===== config.mk =====
export PLATFORM = asap7
export DESIGN_NAME = float2fix
export DESIGN_NICKNAME = d
export VERILOG_FILES = /design/src/rtl/alu_pkg.sv /design/src/rtl/fp16_classify.sv /design/src/rtl/float2fix.sv
export SDC_FILE = /design/constraint.sdc
export NUM_CORES = 1
export LEC_CHECK = 0
export ABC_AREA = 0
export BUFFER_PORTS_ARGS = -buffer_cell BUFx2_ASAP7_75t_R
export CORE_MARGIN = 1.5
export CORE_UTILIZATION = 35
export CORNER = TC
export CTS_CLUSTER_DIAMETER = 5
export DETAILED_ROUTE_END_ITERATION = 16
export SLEW_MARGIN = 30
export SYNTH_ARGS = -nofsm -noshare
export SYNTH_HDL_FRONTEND = slang
export SYNTH_HIERARCHICAL = 1
export SYNTH_MINIMUM_KEEP_SIZE = 0
export SYNTH_SLANG_ARGS = --single-unit

===== constraint.sdc =====
# times in ps, capacitances in fF
create_clock -name clk -period 430 [get_ports clk]
set_clock_uncertainty 20 [all_clocks]
set_input_delay 86 -clock clk [delete_from_list [all_inputs] [get_ports clk]]
set_output_delay 86 -clock clk [all_outputs]
set_load 5 [all_outputs]

===== src/rtl/alu_pkg.sv =====
// Shared constants and types for the ALU fixed/floating conversion path.
// Q1.30 sign-magnitude fixed point, FP16 field widths, converter states.
package alu_pkg;
   localparam int FP16_EXP_W   = 5;
   localparam int FP16_MANT_W  = 10;
   localparam int FP16_BIAS    = 15;
   localparam int FIX_W        = 32;
   localparam int FIX_FRAC     = 30;
   localparam int FIX_SUBN_LSB = 6;
   localparam int FIX_MAX_EXP  = 15;
   localparam int CNT_W        = 4;

   localparam logic [FIX_W-2:0] FIX_SAT_MAG = 31'h7FFFFFFF;

   typedef enum logic [1:0] {
      IDLE  = 2'd0,
      SHIFT = 2'd1,
      DONE  = 2'd2
   } state_t;
endpackage


===== src/rtl/fp16_classify.sv =====
// Combinational FP16 classifier: special-value flags and the left-shift
// count that brings a finite mantissa to its Q1.30 position.
module fp16_classify
   import alu_pkg::*;
(
   input  logic [15:0]      float_in,
   output logic             is_nan,
   output logic             is_inf,
   output logic             is_ovf,
   output logic             is_sub,
   output logic [CNT_W-1:0] shift_cnt
);
   logic [FP16_EXP_W-1:0]  e;
   logic [FP16_MANT_W-1:0] m;

   assign e = float_in[14:10];
   assign m = float_in[9:0];

   assign is_nan = (&e) & (|m);
   assign is_inf = (&e) & ~(|m);
   // Finite exponents above the bias give |value| >= 2.0, beyond Q1.30
   assign is_ovf = ~(&e) & (e > 5'(FIX_MAX_EXP));
   assign is_sub = (e == '0);

   // For 1..15 the top exponent bit is clear, so e-1 fits in four bits
   assign shift_cnt = (is_sub || e[4]) ? '0 : (e[3:0] - 4'd1);
endmodule


===== src/rtl/float2fix.sv =====
// FP16 to Q1.30 sign-magnitude converter with an iterative left shifter
// and valid/ready handshakes on both sides.
module float2fix
   import alu_pkg::*;
#(
   parameter int SHIFT_STEP = 1
)(
   input  logic        clk,
   input  logic        rst,
   input  logic        in_valid,
   output logic        in_ready,
   input  logic [15:0] float_in,
   output logic        out_valid,
   input  logic        out_ready,
   output logic [31:0] fixed_out,
   output logic        ovf,
   output logic        nan
);
   localparam logic [CNT_W-1:0] STEP = CNT_W'(SHIFT_STEP);

   state_t              state_reg, state_next;
   logic [FIX_W-2:0]    work_reg, work_next;
   logic [CNT_W-1:0]    cnt_reg, cnt_next;
   logic                sign_reg, sign_next;
   logic [FIX_W-1:0]    fixed_reg, fixed_next;
   logic                ovf_reg, ovf_next;
   logic                nan_reg, nan_next;
   logic [CNT_W-1:0]    step_amt;

   logic                is_nan, is_inf, is_ovf, is_sub;
   logic [CNT_W-1:0]    shift_cnt;

   fp16_classify u_classify (
      .float_in  (float_in),
      .is_nan    (is_nan),
      .is_inf    (is_inf),
      .is_ovf    (is_ovf),
      .is_sub    (is_sub),
      .shift_cnt (shift_cnt)
   );

   assign step_amt  = (cnt_reg < STEP) ? cnt_reg : STEP;
   assign in_ready  = (state_reg == IDLE);
   assign out_valid = (state_reg == DONE);
   assign fixed_out = fixed_reg;
   assign ovf       = ovf_reg;
   assign nan       = nan_reg;

   always_comb begin
      state_next = state_reg;
      work_next  = work_reg;
      cnt_next   = cnt_reg;
      sign_next  = sign_reg;
      fixed_next = fixed_reg;
      ovf_next   = ovf_reg;
      nan_next   = nan_reg;
      case (state_reg)
         IDLE: begin
            if (in_valid) begin
               sign_next = float_in[15];
               if (is_nan) begin
                  fixed_next = '0;
                  nan_next   = 1'b1;
                  ovf_next   = 1'b0;
                  state_next = DONE;
               end else if (is_inf || is_ovf) begin
                  fixed_next = {float_in[15], FIX_SAT_MAG};
                  ovf_next   = 1'b1;
                  nan_next   = 1'b0;
                  state_next = DONE;
               end else begin
                  // Subnormal LSB (2^-24) sits at bit 6; normals add the hidden one at bit 16
                  work_next  = is_sub ? {15'b0, float_in[9:0], 6'b0}
                                      : {14'b0, 1'b1, float_in[9:0], 6'b0};
                  cnt_next   = shift_cnt;
                  state_next = SHIFT;
               end
            end
         end
         SHIFT: begin
            if (cnt_reg != '0) begin
               work_next = work_reg << step_amt;
               cnt_next  = cnt_reg - step_amt;
            end else begin
               fixed_next = {sign_reg & (|work_reg), work_reg};
               ovf_next   = 1'b0;
               nan_next   = 1'b0;
               state_next = DONE;
            end
         end
         DONE: begin
            if (out_ready) state_next = IDLE;
         end
         default: state_next = IDLE;
      endcase
   end

   always_ff @(posedge clk) begin
      if (rst) begin
         state_reg <= IDLE;
         work_reg  <= '0;
         cnt_reg   <= '0;
         sign_reg  <= 1'b0;
         fixed_reg <= '0;
         ovf_reg   <= 1'b0;
         nan_reg   <= 1'b0;
      end else begin
         state_reg <= state_next;
         work_reg  <= work_next;
         cnt_reg   <= cnt_next;
         sign_reg  <= sign_next;
         fixed_reg <= fixed_next;
         ovf_reg   <= ovf_next;
         nan_reg   <= nan_next;
      end
   end
endmodule


==> flow_summary.ini, run 1 <==
[outcome]
run_status = completed

[power]
p_per_area_mw_per_mm2 = 8910
total_power_w = 0.000522
p_leak_nw = 49.5
vdd_drop_max_v = 0.00184

[setup_path]
timing.rr.end = work_reg[15]
cp_max_fo = 13
crit_type = reg -> out
r2r-start = state_reg[1]
arrival_ps = 275
critPathTopFamily = buffers and inverters
r2r_cells = 5
critPathRequiredTime_ps = 324
slowest_stage = DFFHQNx1
cp-start-kind = register
cp.buffers_inverters = 2
crit_path_cell_trace = INVx1 -> AND2x2 -> BUFx2
crit_path_end_kind = primary output
r2r_slack_ps = 104
cpPeakStageDelay_ps = 86

[routing]
drt_iter0_markers = 137
firstDrtPassIters = 4
route.m4.wl_um = 86
via_per_inst = 7.14
wl_um = 1080
wl_per_cell_um = 2.04
wl_m2_um = 431
dr_wl_m3_um = 530
ant_nets = 0
vias = 3789
top_layer = M5
drc = 0

[final_layout]
syn2layout_area_growth_pct = 12.6
antenna_cells = 0
multi_input_comb_area_um2 = 24.2
nets = 460
num-fill-cells = 718
largest_reg_flops = 32
drive_above_1_share_pct = 31.8
seqCellArea_um2 = 21.0

[timing]
fmax_mhz = 2620
setup_viol = 0
fin_crit_sh_pct = 88.7
maxSlewHeadroom_pct = 63.7
rsz0062_at_grt = no
hold_viol = 0
drv_slew = 0
finalCriticalPeriod_ps = 381
final.setup.tns_ps = 0
worstMarginPinSlew_ps = 116

[cts]
cts_htree_levels = 3
cts_made_buffers = 9
cts_resized = 0
post-cts-setup-buffer-count = 0
worstSkewPairLatency_ps = 63
cts_tree = built
root_buffer = BUFx4
cts_hold_buf = 0
cts.clk_slew.worst_paths_ps = 22
cts.sinks = 72
clock_path_buffers = 2

[synthesis]
synth_area_per_cell_um2 = 0.130
synth_cells = 401
ys_ff_latch = 72
syn_nets = 421
synth-xor-area-share_pct = 0
ys_types = 30
synth-compound-area-share_pct = 29.3
ys_seq_area_share_pct = 40.4
ys.flop_type = DFFHQNx1
ys.warnings.count = 33
synth_fa_ha_area_share_pct = 0
synth_comb_area_leader = compound AO/OA/AOI/OAI gates
synth_area_um2 = 52.0
synth-simple-area-share_pct = 17.2
postSynth.asyncResetShare_pct = 0

[flow_run]
maxCapViolCount = 0

[placement]
gp_congestion = 0.536
port_buffers = 55
hpwl_um = 787

[hold_path]
holdPathEnd = state_reg[1]
worstHoldPathType = in -> reg
hold_path_depth = 3
hp-start = out_ready

[global_routing]
grt_pass1_vias = 3585
globalRoute.totalOverflow = 0
grt_pass1_wl_um = 1740
grt_max_degree = 39
grt_usage_pct = 5.85

[floorplan]
die_area_um2 = 231
dieHeight_um = 15.2
io_pins = 56
start_util_pct = 36.0
row_count = 44
dieWidth_um = 15.2
core_um2 = 144
[tightest hold or removal path: stages]
cell and delay, ps:
BUFx2 15, OR3x1 19, AOI21x1 10
[routing by layer]
layer | vias up | GRT usage [%]
M2 | 2061 | 13.2
M6 | 0 | 0
M3 | 178 | 11.3
M1 | 1507 | -
M5 | 0 | 1.96
M4 | 43 | 1.92
M7 | - | 0
[power by group]
group / switching, W / leakage (nW) / internal [W]
Sequential: 0.0000119 / 16.1 / 0.000223
Combinational: 0.0000749 / 30.5 / 0.0000456
Clock: 0.0000694 / 2.92 / 0.0000964
Total: 0.000156 / 49.5 / 0.000365
[how the worst max path moves through the flow]
stage            startpoint       endpoint  slack, ps  cells past startpoint
2_1_floorplan   float_in[1]  fixed_out[22]         48                      9
3_5_place_dp    float_in[7]  fixed_out[27]         13                      9
4_1_cts        state_reg[1]      out_valid         49                      3
6_report       state_reg[1]      out_valid         49                      3
5_1_grt        state_reg[1]      out_valid         35                      3
3_3_place_gp    float_in[1]  fixed_out[27]         18                      9
[cell families (layout without fill, tap and decap cells)]
logic type	Yosys count	in the layout
buffers and inverters	118	160
AOI/OAI and AO/OA	114	114
and+or+nand+nor	97	97
DFF	72	72
[stage by stage]
step	cells	util (%)	hold WS, ps	area, µm²	setup slack [ps]
6_report	531	40.6	33.9	58.5	48.7
4_1_cts	531	40.6	31.6	58.5	48.9
2_1_floorplan	401	-	36.9	52.0	47.6
3_3_place_gp	517	39.1	39.6	56.4	17.6
5_1_grt	531	40.6	30.4	58.5	35.1
3_5_place_dp	517	39.1	39.6	56.4	12.5
[synthesized netlist by cell type, types with 2 or more instances]
| master | count | area [µm²] |
|---|---|---|
| AND3x2 | 2 | 0.204 |
| AND5x1 | 4 | 0.467 |
| BUFx4f | 2 | 0.233 |
| OR2x2 | 2 | 0.175 |
| OR3x1 | 24 | 2.10 |
| AO32x1 | 22 | 2.57 |
| BUFx2 | 28 | 2.04 |
| AND3x1 | 17 | 1.49 |
| OR4x1 | 4 | 0.408 |
| AND2x2 | 22 | 1.92 |
| AO21x1 | 7 | 0.612 |
| AOI221x1 | 19 | 3.88 |
| OA33x2 | 2 | 0.292 |
| NAND2x1 | 7 | 0.612 |
| AND4x1 | 8 | 0.816 |
| AO221x1 | 12 | 1.75 |
| AOI211x1 | 2 | 0.350 |
| INVx1 | 78 | 3.41 |
| OAI21x1 | 16 | 1.87 |
| OA21x2 | 2 | 0.204 |
| BUFx6f | 2 | 0.292 |
| NOR2x1 | 4 | 0.350 |
| OA211x2 | 29 | 3.38 |
| DFFHQNx1 | 72 | 21.0 |
| AOI21x1 | 3 | 0.350 |
| BUFx3 | 6 | 0.525 |
| OR5x1 | 2 | 0.233 |
[layout by cell type (no fill, tap or decap), drive strengths merged]
master | netlist | final
BUF | 39 | 81
INV | 79 | 79
DFFHQN | 72 | 72
OA211 | 29 | 29
OR3 | 24 | 24
AND2 | 22 | 22
AO32 | 22 | 22
AOI221 | 19 | 19
AND3 | 19 | 19
OAI21 | 16 | 16
AO221 | 12 | 12
AND4 | 8 | 8
NAND2 | 7 | 7
AO21 | 7 | 7
AND5 | 4 | 4
NOR2 | 4 | 4
OR4 | 4 | 4
AOI21 | 3 | 3
OA21 | 2 | 2
OR2 | 2 | 2
OA33 | 2 | 2
OR5 | 2 | 2
AOI211 | 2 | 2
NAND3 | 1 | 1
[final cells by class]
class,instances,area share [%]
clock buffer,14,3.66
timing repair buffer,67,8.84
tap,88,4.38
multi-input combinational,211,41.3
sequential,72,35.9
inverter,79,5.93
Note: power is estimated with default switching activity, not from simulation.
==> inputs of run 2 (changes only) <==
Settings changed: BUFFER_PORTS_ARGS -buffer_cell BUFx2_ASAP7_75t_R to not set, DONT_BUFFER_PORTS set to 1, REMOVE_ABC_BUFFERS set to 1.
==> run 2 against run 1 <==
Non-clock buffer count down 58; sequential cell count did not move; sequential share of layout area rose by 3.1 points; core utilization shrank 3.3 points; setup slack improved by 23 ps; critical endpoint is now fixed_out[12]; largest cell class unchanged.
==> flow_summary.ini, run 2 (synthesis gave the netlist of run 1 again) <==
[setup_path]
critPathRequiredTime_ps = 465
arrival_ps = 393
crit_path_cell_trace = INVx2 -> NAND2x1 -> OA21x2 -> BUFx6f -> AOI221x1
cp_max_fo = 21
critPathTopFamily = buffers and inverters
cp-start-kind = register
cpPeakStageDelay_ps = 82
cp.buffers_inverters = 2
slowest_stage = DFFHQNx1
crit_path_end_kind = register
crit_type = reg -> reg

[timing]
finalCriticalPeriod_ps = 358
maxSlewHeadroom_pct = 63.0
setup_viol = 0
fin_crit_sh_pct = 83.3
rsz0062_at_grt = no
worstMarginPinSlew_ps = 118
hold_viol = 0
holdWs_ps = 6.64
drv_slew = 0
fmax_mhz = 2790

[final_layout]
drive_above_1_share_pct = 22.0
layout_commonest_cell = INVx1
seqCellArea_um2 = 21.0
nets = 402
design_area_um2 = 53.8
syn2layout_area_growth_pct = 3.48
antenna_cells = 0
fin_cells = 475
num-fill-cells = 694
largest_reg_flops = 32
post-route-util_pct = 37.3
final_cell_mix = INVx1 (78), DFFHQNx1 (72), OA211x2 (29)
multi_input_comb_area_um2 = 24.2

[cts]
cts_made_buffers = 9
cts_htree_levels = 3
clock_path_buffers = 2
worstSkewPairLatency_ps = 63
cts_tree = built
root_buffer = BUFx4
cts.sinks = 72
cts.clk_slew.worst_paths_ps = 22

[floorplan]
dieHeight_um = 15.2
core_um2 = 144
start_util_pct = 36.0
row_count = 44
dieWidth_um = 15.2
die_area_um2 = 231
io_pins = 56

[outcome]
run_status = completed

[routing]
vias = 3665
firstDrtPassIters = 4
route.m4.wl_um = 126
wl_m2_um = 441
drt_iter0_markers = 103
via_per_inst = 7.72
wl_per_cell_um = 2.33
ant_nets = 0
wl_um = 1110
dr_wl_m3_um = 495
drc = 0

[flow_run]
maxCapViolCount = 0

[global_routing]
globalRoute.totalOverflow = 0
grt_pass1_vias = 3298
grt_pass1_wl_um = 1740
grt_max_degree = 38
grt_usage_pct = 5.95

[placement]
dp_cells = 457
postPlaceCellArea_um2 = 51.9
hpwl_um = 783
gp_congestion = 0.530
port_buffers = 0

[power]
p_per_area_mw_per_mm2 = 8830
vdd_drop_max_v = 0.00160
p_leak_nw = 43.3

[hold_path]
worstHoldPathType = in -> reg
==> run 2: final timing paths <==
path | from | to | slack, ps | cells past startpoint
hold / removal | rst | cnt_reg[2] | 7 | 1
hold reg to reg | ovf | ovf | 39 | 1
setup reg to reg | state_reg[0] | fixed_out[12] | 72 | 5
setup / recovery | state_reg[0] | fixed_out[12] | 72 | 5
==> run 2: layout make-up <==
type | instances | share of cell area, %
clock buffers | 15 | 3.17
clock inverters | 1 | 0.135
inverters | 79 | 6.45
multi-input cells | 211 | 44.9
flip-flops and latches | 72 | 39.0
well taps | 88 | 4.77
repair buffers | 9 | 1.52
==> run 2: what timing repair did <==
item / CTS / global route
hold endpoints to repair: 8 / 0
gates resized for setup: 0 / 0
hold buffers: 2 / 0
setup buffers: 0 / 0
==> run 2: worst reg2reg max path: cells and delay by family, from the launching register on <==
| family | cells | stage delay [ps] |
|---|---|---|
| flops | 1 | 82 |
| simple gates | 1 | 75 |
| buf+inv | 2 | 89 |
| compound gates | 2 | 86 |
==> run 2: per-layer routing <==
layer	track usage (%)	vias to the layer above	part of all wire (%)
M6	0	0	0
M1	-	1393	-
M7	0	-	0
M4	2.52	41	11
M3	11.0	246	45
M5	2.03	0	4.1
M2	13.5	1985	40
==> run 2: per-stage QoR <==
step | total power (W) | setup WS (ps) | setup TNS [ps]
after detailed placement | 0.000344 | 25.1 | 0
after CTS | 0.000477 | 77.0 | 0
after global placement | 0.000344 | 31.4 | 0
after global routing | 0.000489 | 62.6 | 0
after floorplan | 0.000328 | -34.0 | -54.2
final | 0.000475 | 72.0 | 0
==> run 2: power breakdown <==
group	switching, W	internal [W]	leakage (nW)
logic	0.0000692	0.0000319	25.1
registers	0.0000117	0.000223	16.1
clock network	0.0000684	0.0000708	2.17
==> inputs of run 3 (changes only) <==
Settings changed: ABC_AREA 0 to 1.
Clock period 430 ps to 310 ps, I/O delays scaled along.
==> run 3 against run 2 <==
Sequential power rose by 40%; synthesized area grew 15%; combinational power grew 150%; clock power is 60% higher; via count up 6.6%; worst hold slack got worse by 2.1 ps; register-to-register slack worse by 48 ps; die area rose by 12%; non-clock buffer count grew 43; clock-buffer cell count stayed put.
==> flow_summary.ini, run 3 <==
[setup_path]
cp-start-kind = register
arrival_ps = 217
cp_max_fo = 14
crit_path_cell_trace = BUFx3 -> AND2x2 -> BUFx3
worst_path_most_repeated_cell = BUFx3
crit_path_end_kind = primary output
crit_type = reg -> out
critPathRequiredTime_ps = 228
cpPeakStageDelay_ps = 59
r2r_cells = 7
slowest_stage = DFFHQNx1

[global_routing]
grt_pass1_wl_um = 1890
grt.m4_usage_pct = 2.57
use_m2_pct = 12.5
grt_pass1_vias = 3815
top_usage_layer = M2
grt_usage_pct = 5.69
grt_max_degree = 38
globalRoute.totalOverflow = 0
use_m3_pct = 11.2

[cts]
cts.sinks = 72
cts.clk_slew.worst_paths_ps = 23
root_buffer = BUFx4
cts_made_buffers = 9
worstSkewPairLatency_ps = 64
cts_htree_levels = 3
clock_path_buffers = 2
cts_tree = built

[timing]
layout_setup_ws_ps = 10.6
fin_crit_sh_pct = 96.6
rsz0062_at_grt = no
finalCriticalPeriod_ps = 299
drv_slew = 0
fmax_mhz = 3340
maxSlewHeadroom_pct = 72.1
setup_viol = 0
worstMarginPinSlew_ps = 89.4
hold_viol = 0

[final_layout]
nets = 552
antenna_cells = 0
syn2layout_area_growth_pct = 11.9
drive_above_1_share_pct = 19.2
largest_reg_flops = 32
num-fill-cells = 847
final_cell_mix = NOR2x1 (88), DFFHQNx1 (72), INVx1 (71)
layout_commonest_cell = NOR2x1

[floorplan]
dieHeight_um = 16.1
die_area_um2 = 258
start_util_pct = 36.2
dieWidth_um = 16.1
row_count = 47
io_pins = 56
core_um2 = 165

[power]
vdd_drop_max_v = 0.00310
total_power_w = 0.000802
p_leak_nw = 54.6
p_per_area_mw_per_mm2 = 12000

[synthesis]
ys.flop_type = DFFHQNx1
ys.warnings.count = 33
synth_area_per_cell_um2 = 0.120
synth_top_area_share_pct = 35.1
synth_cells = 500
yosysMostFrequentCell = NOR2x1
postSynth.asyncResetShare_pct = 0
ys_seq_area_share_pct = 35.1
ys_types = 25
synth_top_cell_by_area = DFFHQNx1
synth_area_um2 = 59.9
synthTopCellsByCount = NOR2x1 (88), DFFHQNx1 (72), INVx1 (71)
ys_ff_latch = 72
synth_area_leaders = DFFHQNx1 (35%), NOR2x1 (13%), NAND2x1 (9.1%)

[routing]
drt_iter0_markers = 74
wl_um = 1150
ant_nets = 0
via_per_inst = 6.20
firstDrtPassIters = 3
wl_per_cell_um = 1.82
vias = 3906
drc = 0

[placement]
hpwl_um = 817
port_buffers = 0
dp_slack_ps = -9.32
gp_congestion = 0.515

[flow_run]
maxCapViolCount = 0

[hold_path]
worstHoldPathType = in -> reg
hold_path_depth = 3

[outcome]
run_status = completed
## run 3: cell count changes after synthesis, moves of 10 or more
cell      before  now
NOR2x1         4   88
NAND2x1        7   62
AOI21x1        3   45
OA211x2       29    1
OAI21x1       16   41
AO32x1        22    0
OR3x1         24    3
AOI221x1      19    0
OA21x2         2   20
AND2x2        22    8
AO221x1       12    0
AO21x1         7   18
AOI22x1        0   11
BUFx2         28   18
## run 3: cells by family (layout without fill, tap and decap cells)
group | Yosys count | after routing | share of synthesized area [%]
xor gates and xnor gates | 1 | 1 | 0.268
buffers and inverters | 104 | 140 | 9.99
and+or+nand+nor | 184 | 184 | 28.3
DFF | 72 | 72 | 35.1
AOI/OAI and AO/OA | 139 | 139 | 26.4
## run 3: timing repair
| item | in CTS | in global routing |
|---|---|---|
| setup endpoints to repair | 1 | 0 |
| hold endpoints to repair | 49 | 0 |
| hold buffers | 25 | 0 |
| setup buffers | 1 | 0 |
| resized for setup | 0 | 0 |
## run 3: worst max-delay path, delay by kind of cell, from the launching register on
| family | cells | cell delay, ps |
|---|---|---|
| simple gates | 1 | 31 |
| buf+inv | 2 | 62 |
| flops | 1 | 59 |
## run 3: layout make-up
type / instances / area [µm²] / share of cell area [%]
Sequential cell: 72 / 21.0 / 31.3
Timing Repair Buffer: 52 / 5.09 / 7.60
Tap cell: 94 / 2.74 / 4.09
Inverter: 73 / 3.22 / 4.81
Clock buffer: 15 / 2.07 / 3.09
Multi-Input combinational cell: 324 / 32.9 / 49.1
## run 3: path summary, 6_finish.rpt
check / slack, ps / from / to
setup / recovery: 11 / state_reg[1] / in_ready
hold / removal: 5 / float_in[9] / work_reg[15]
hold reg to reg: 34 / ovf / ovf
setup reg to reg: 24 / state_reg[1] / work_reg[23]
## run 3: where the power goes
part	internal, W	switching, W
Combinational	0.0000782	0.000172
Clock	0.000126	0.0000964
Sequential	0.000317	0.0000127
## run 3: through the flow
stage,util [%],cell area [µm²],instances,TNS (ps),hold slack (ps)
floorplan,-,57.1,469,-16197,32.3
global placement,37.9,62.5,587,-173,34.0
detailed placement,37.9,62.5,587,-311,34.7
CTS,40.3,66.5,628,0,0.964
global route,40.6,67.0,630,0,0.475
finish,40.6,67.0,630,0,4.58
## run 3: metal layers
| layer | share of wire (%) | wire length, µm | up-vias |
|---|---|---|---|
| M7 | 0 | 0 | - |
| M6 | 0 | 0 | 0 |
| M5 | 2.3 | 27 | 0 |
| M4 | 8.8 | 101 | 33 |
| M3 | 48 | 549 | 163 |
| M2 | 41 | 471 | 2072 |
| M1 | - | - | 1638 |
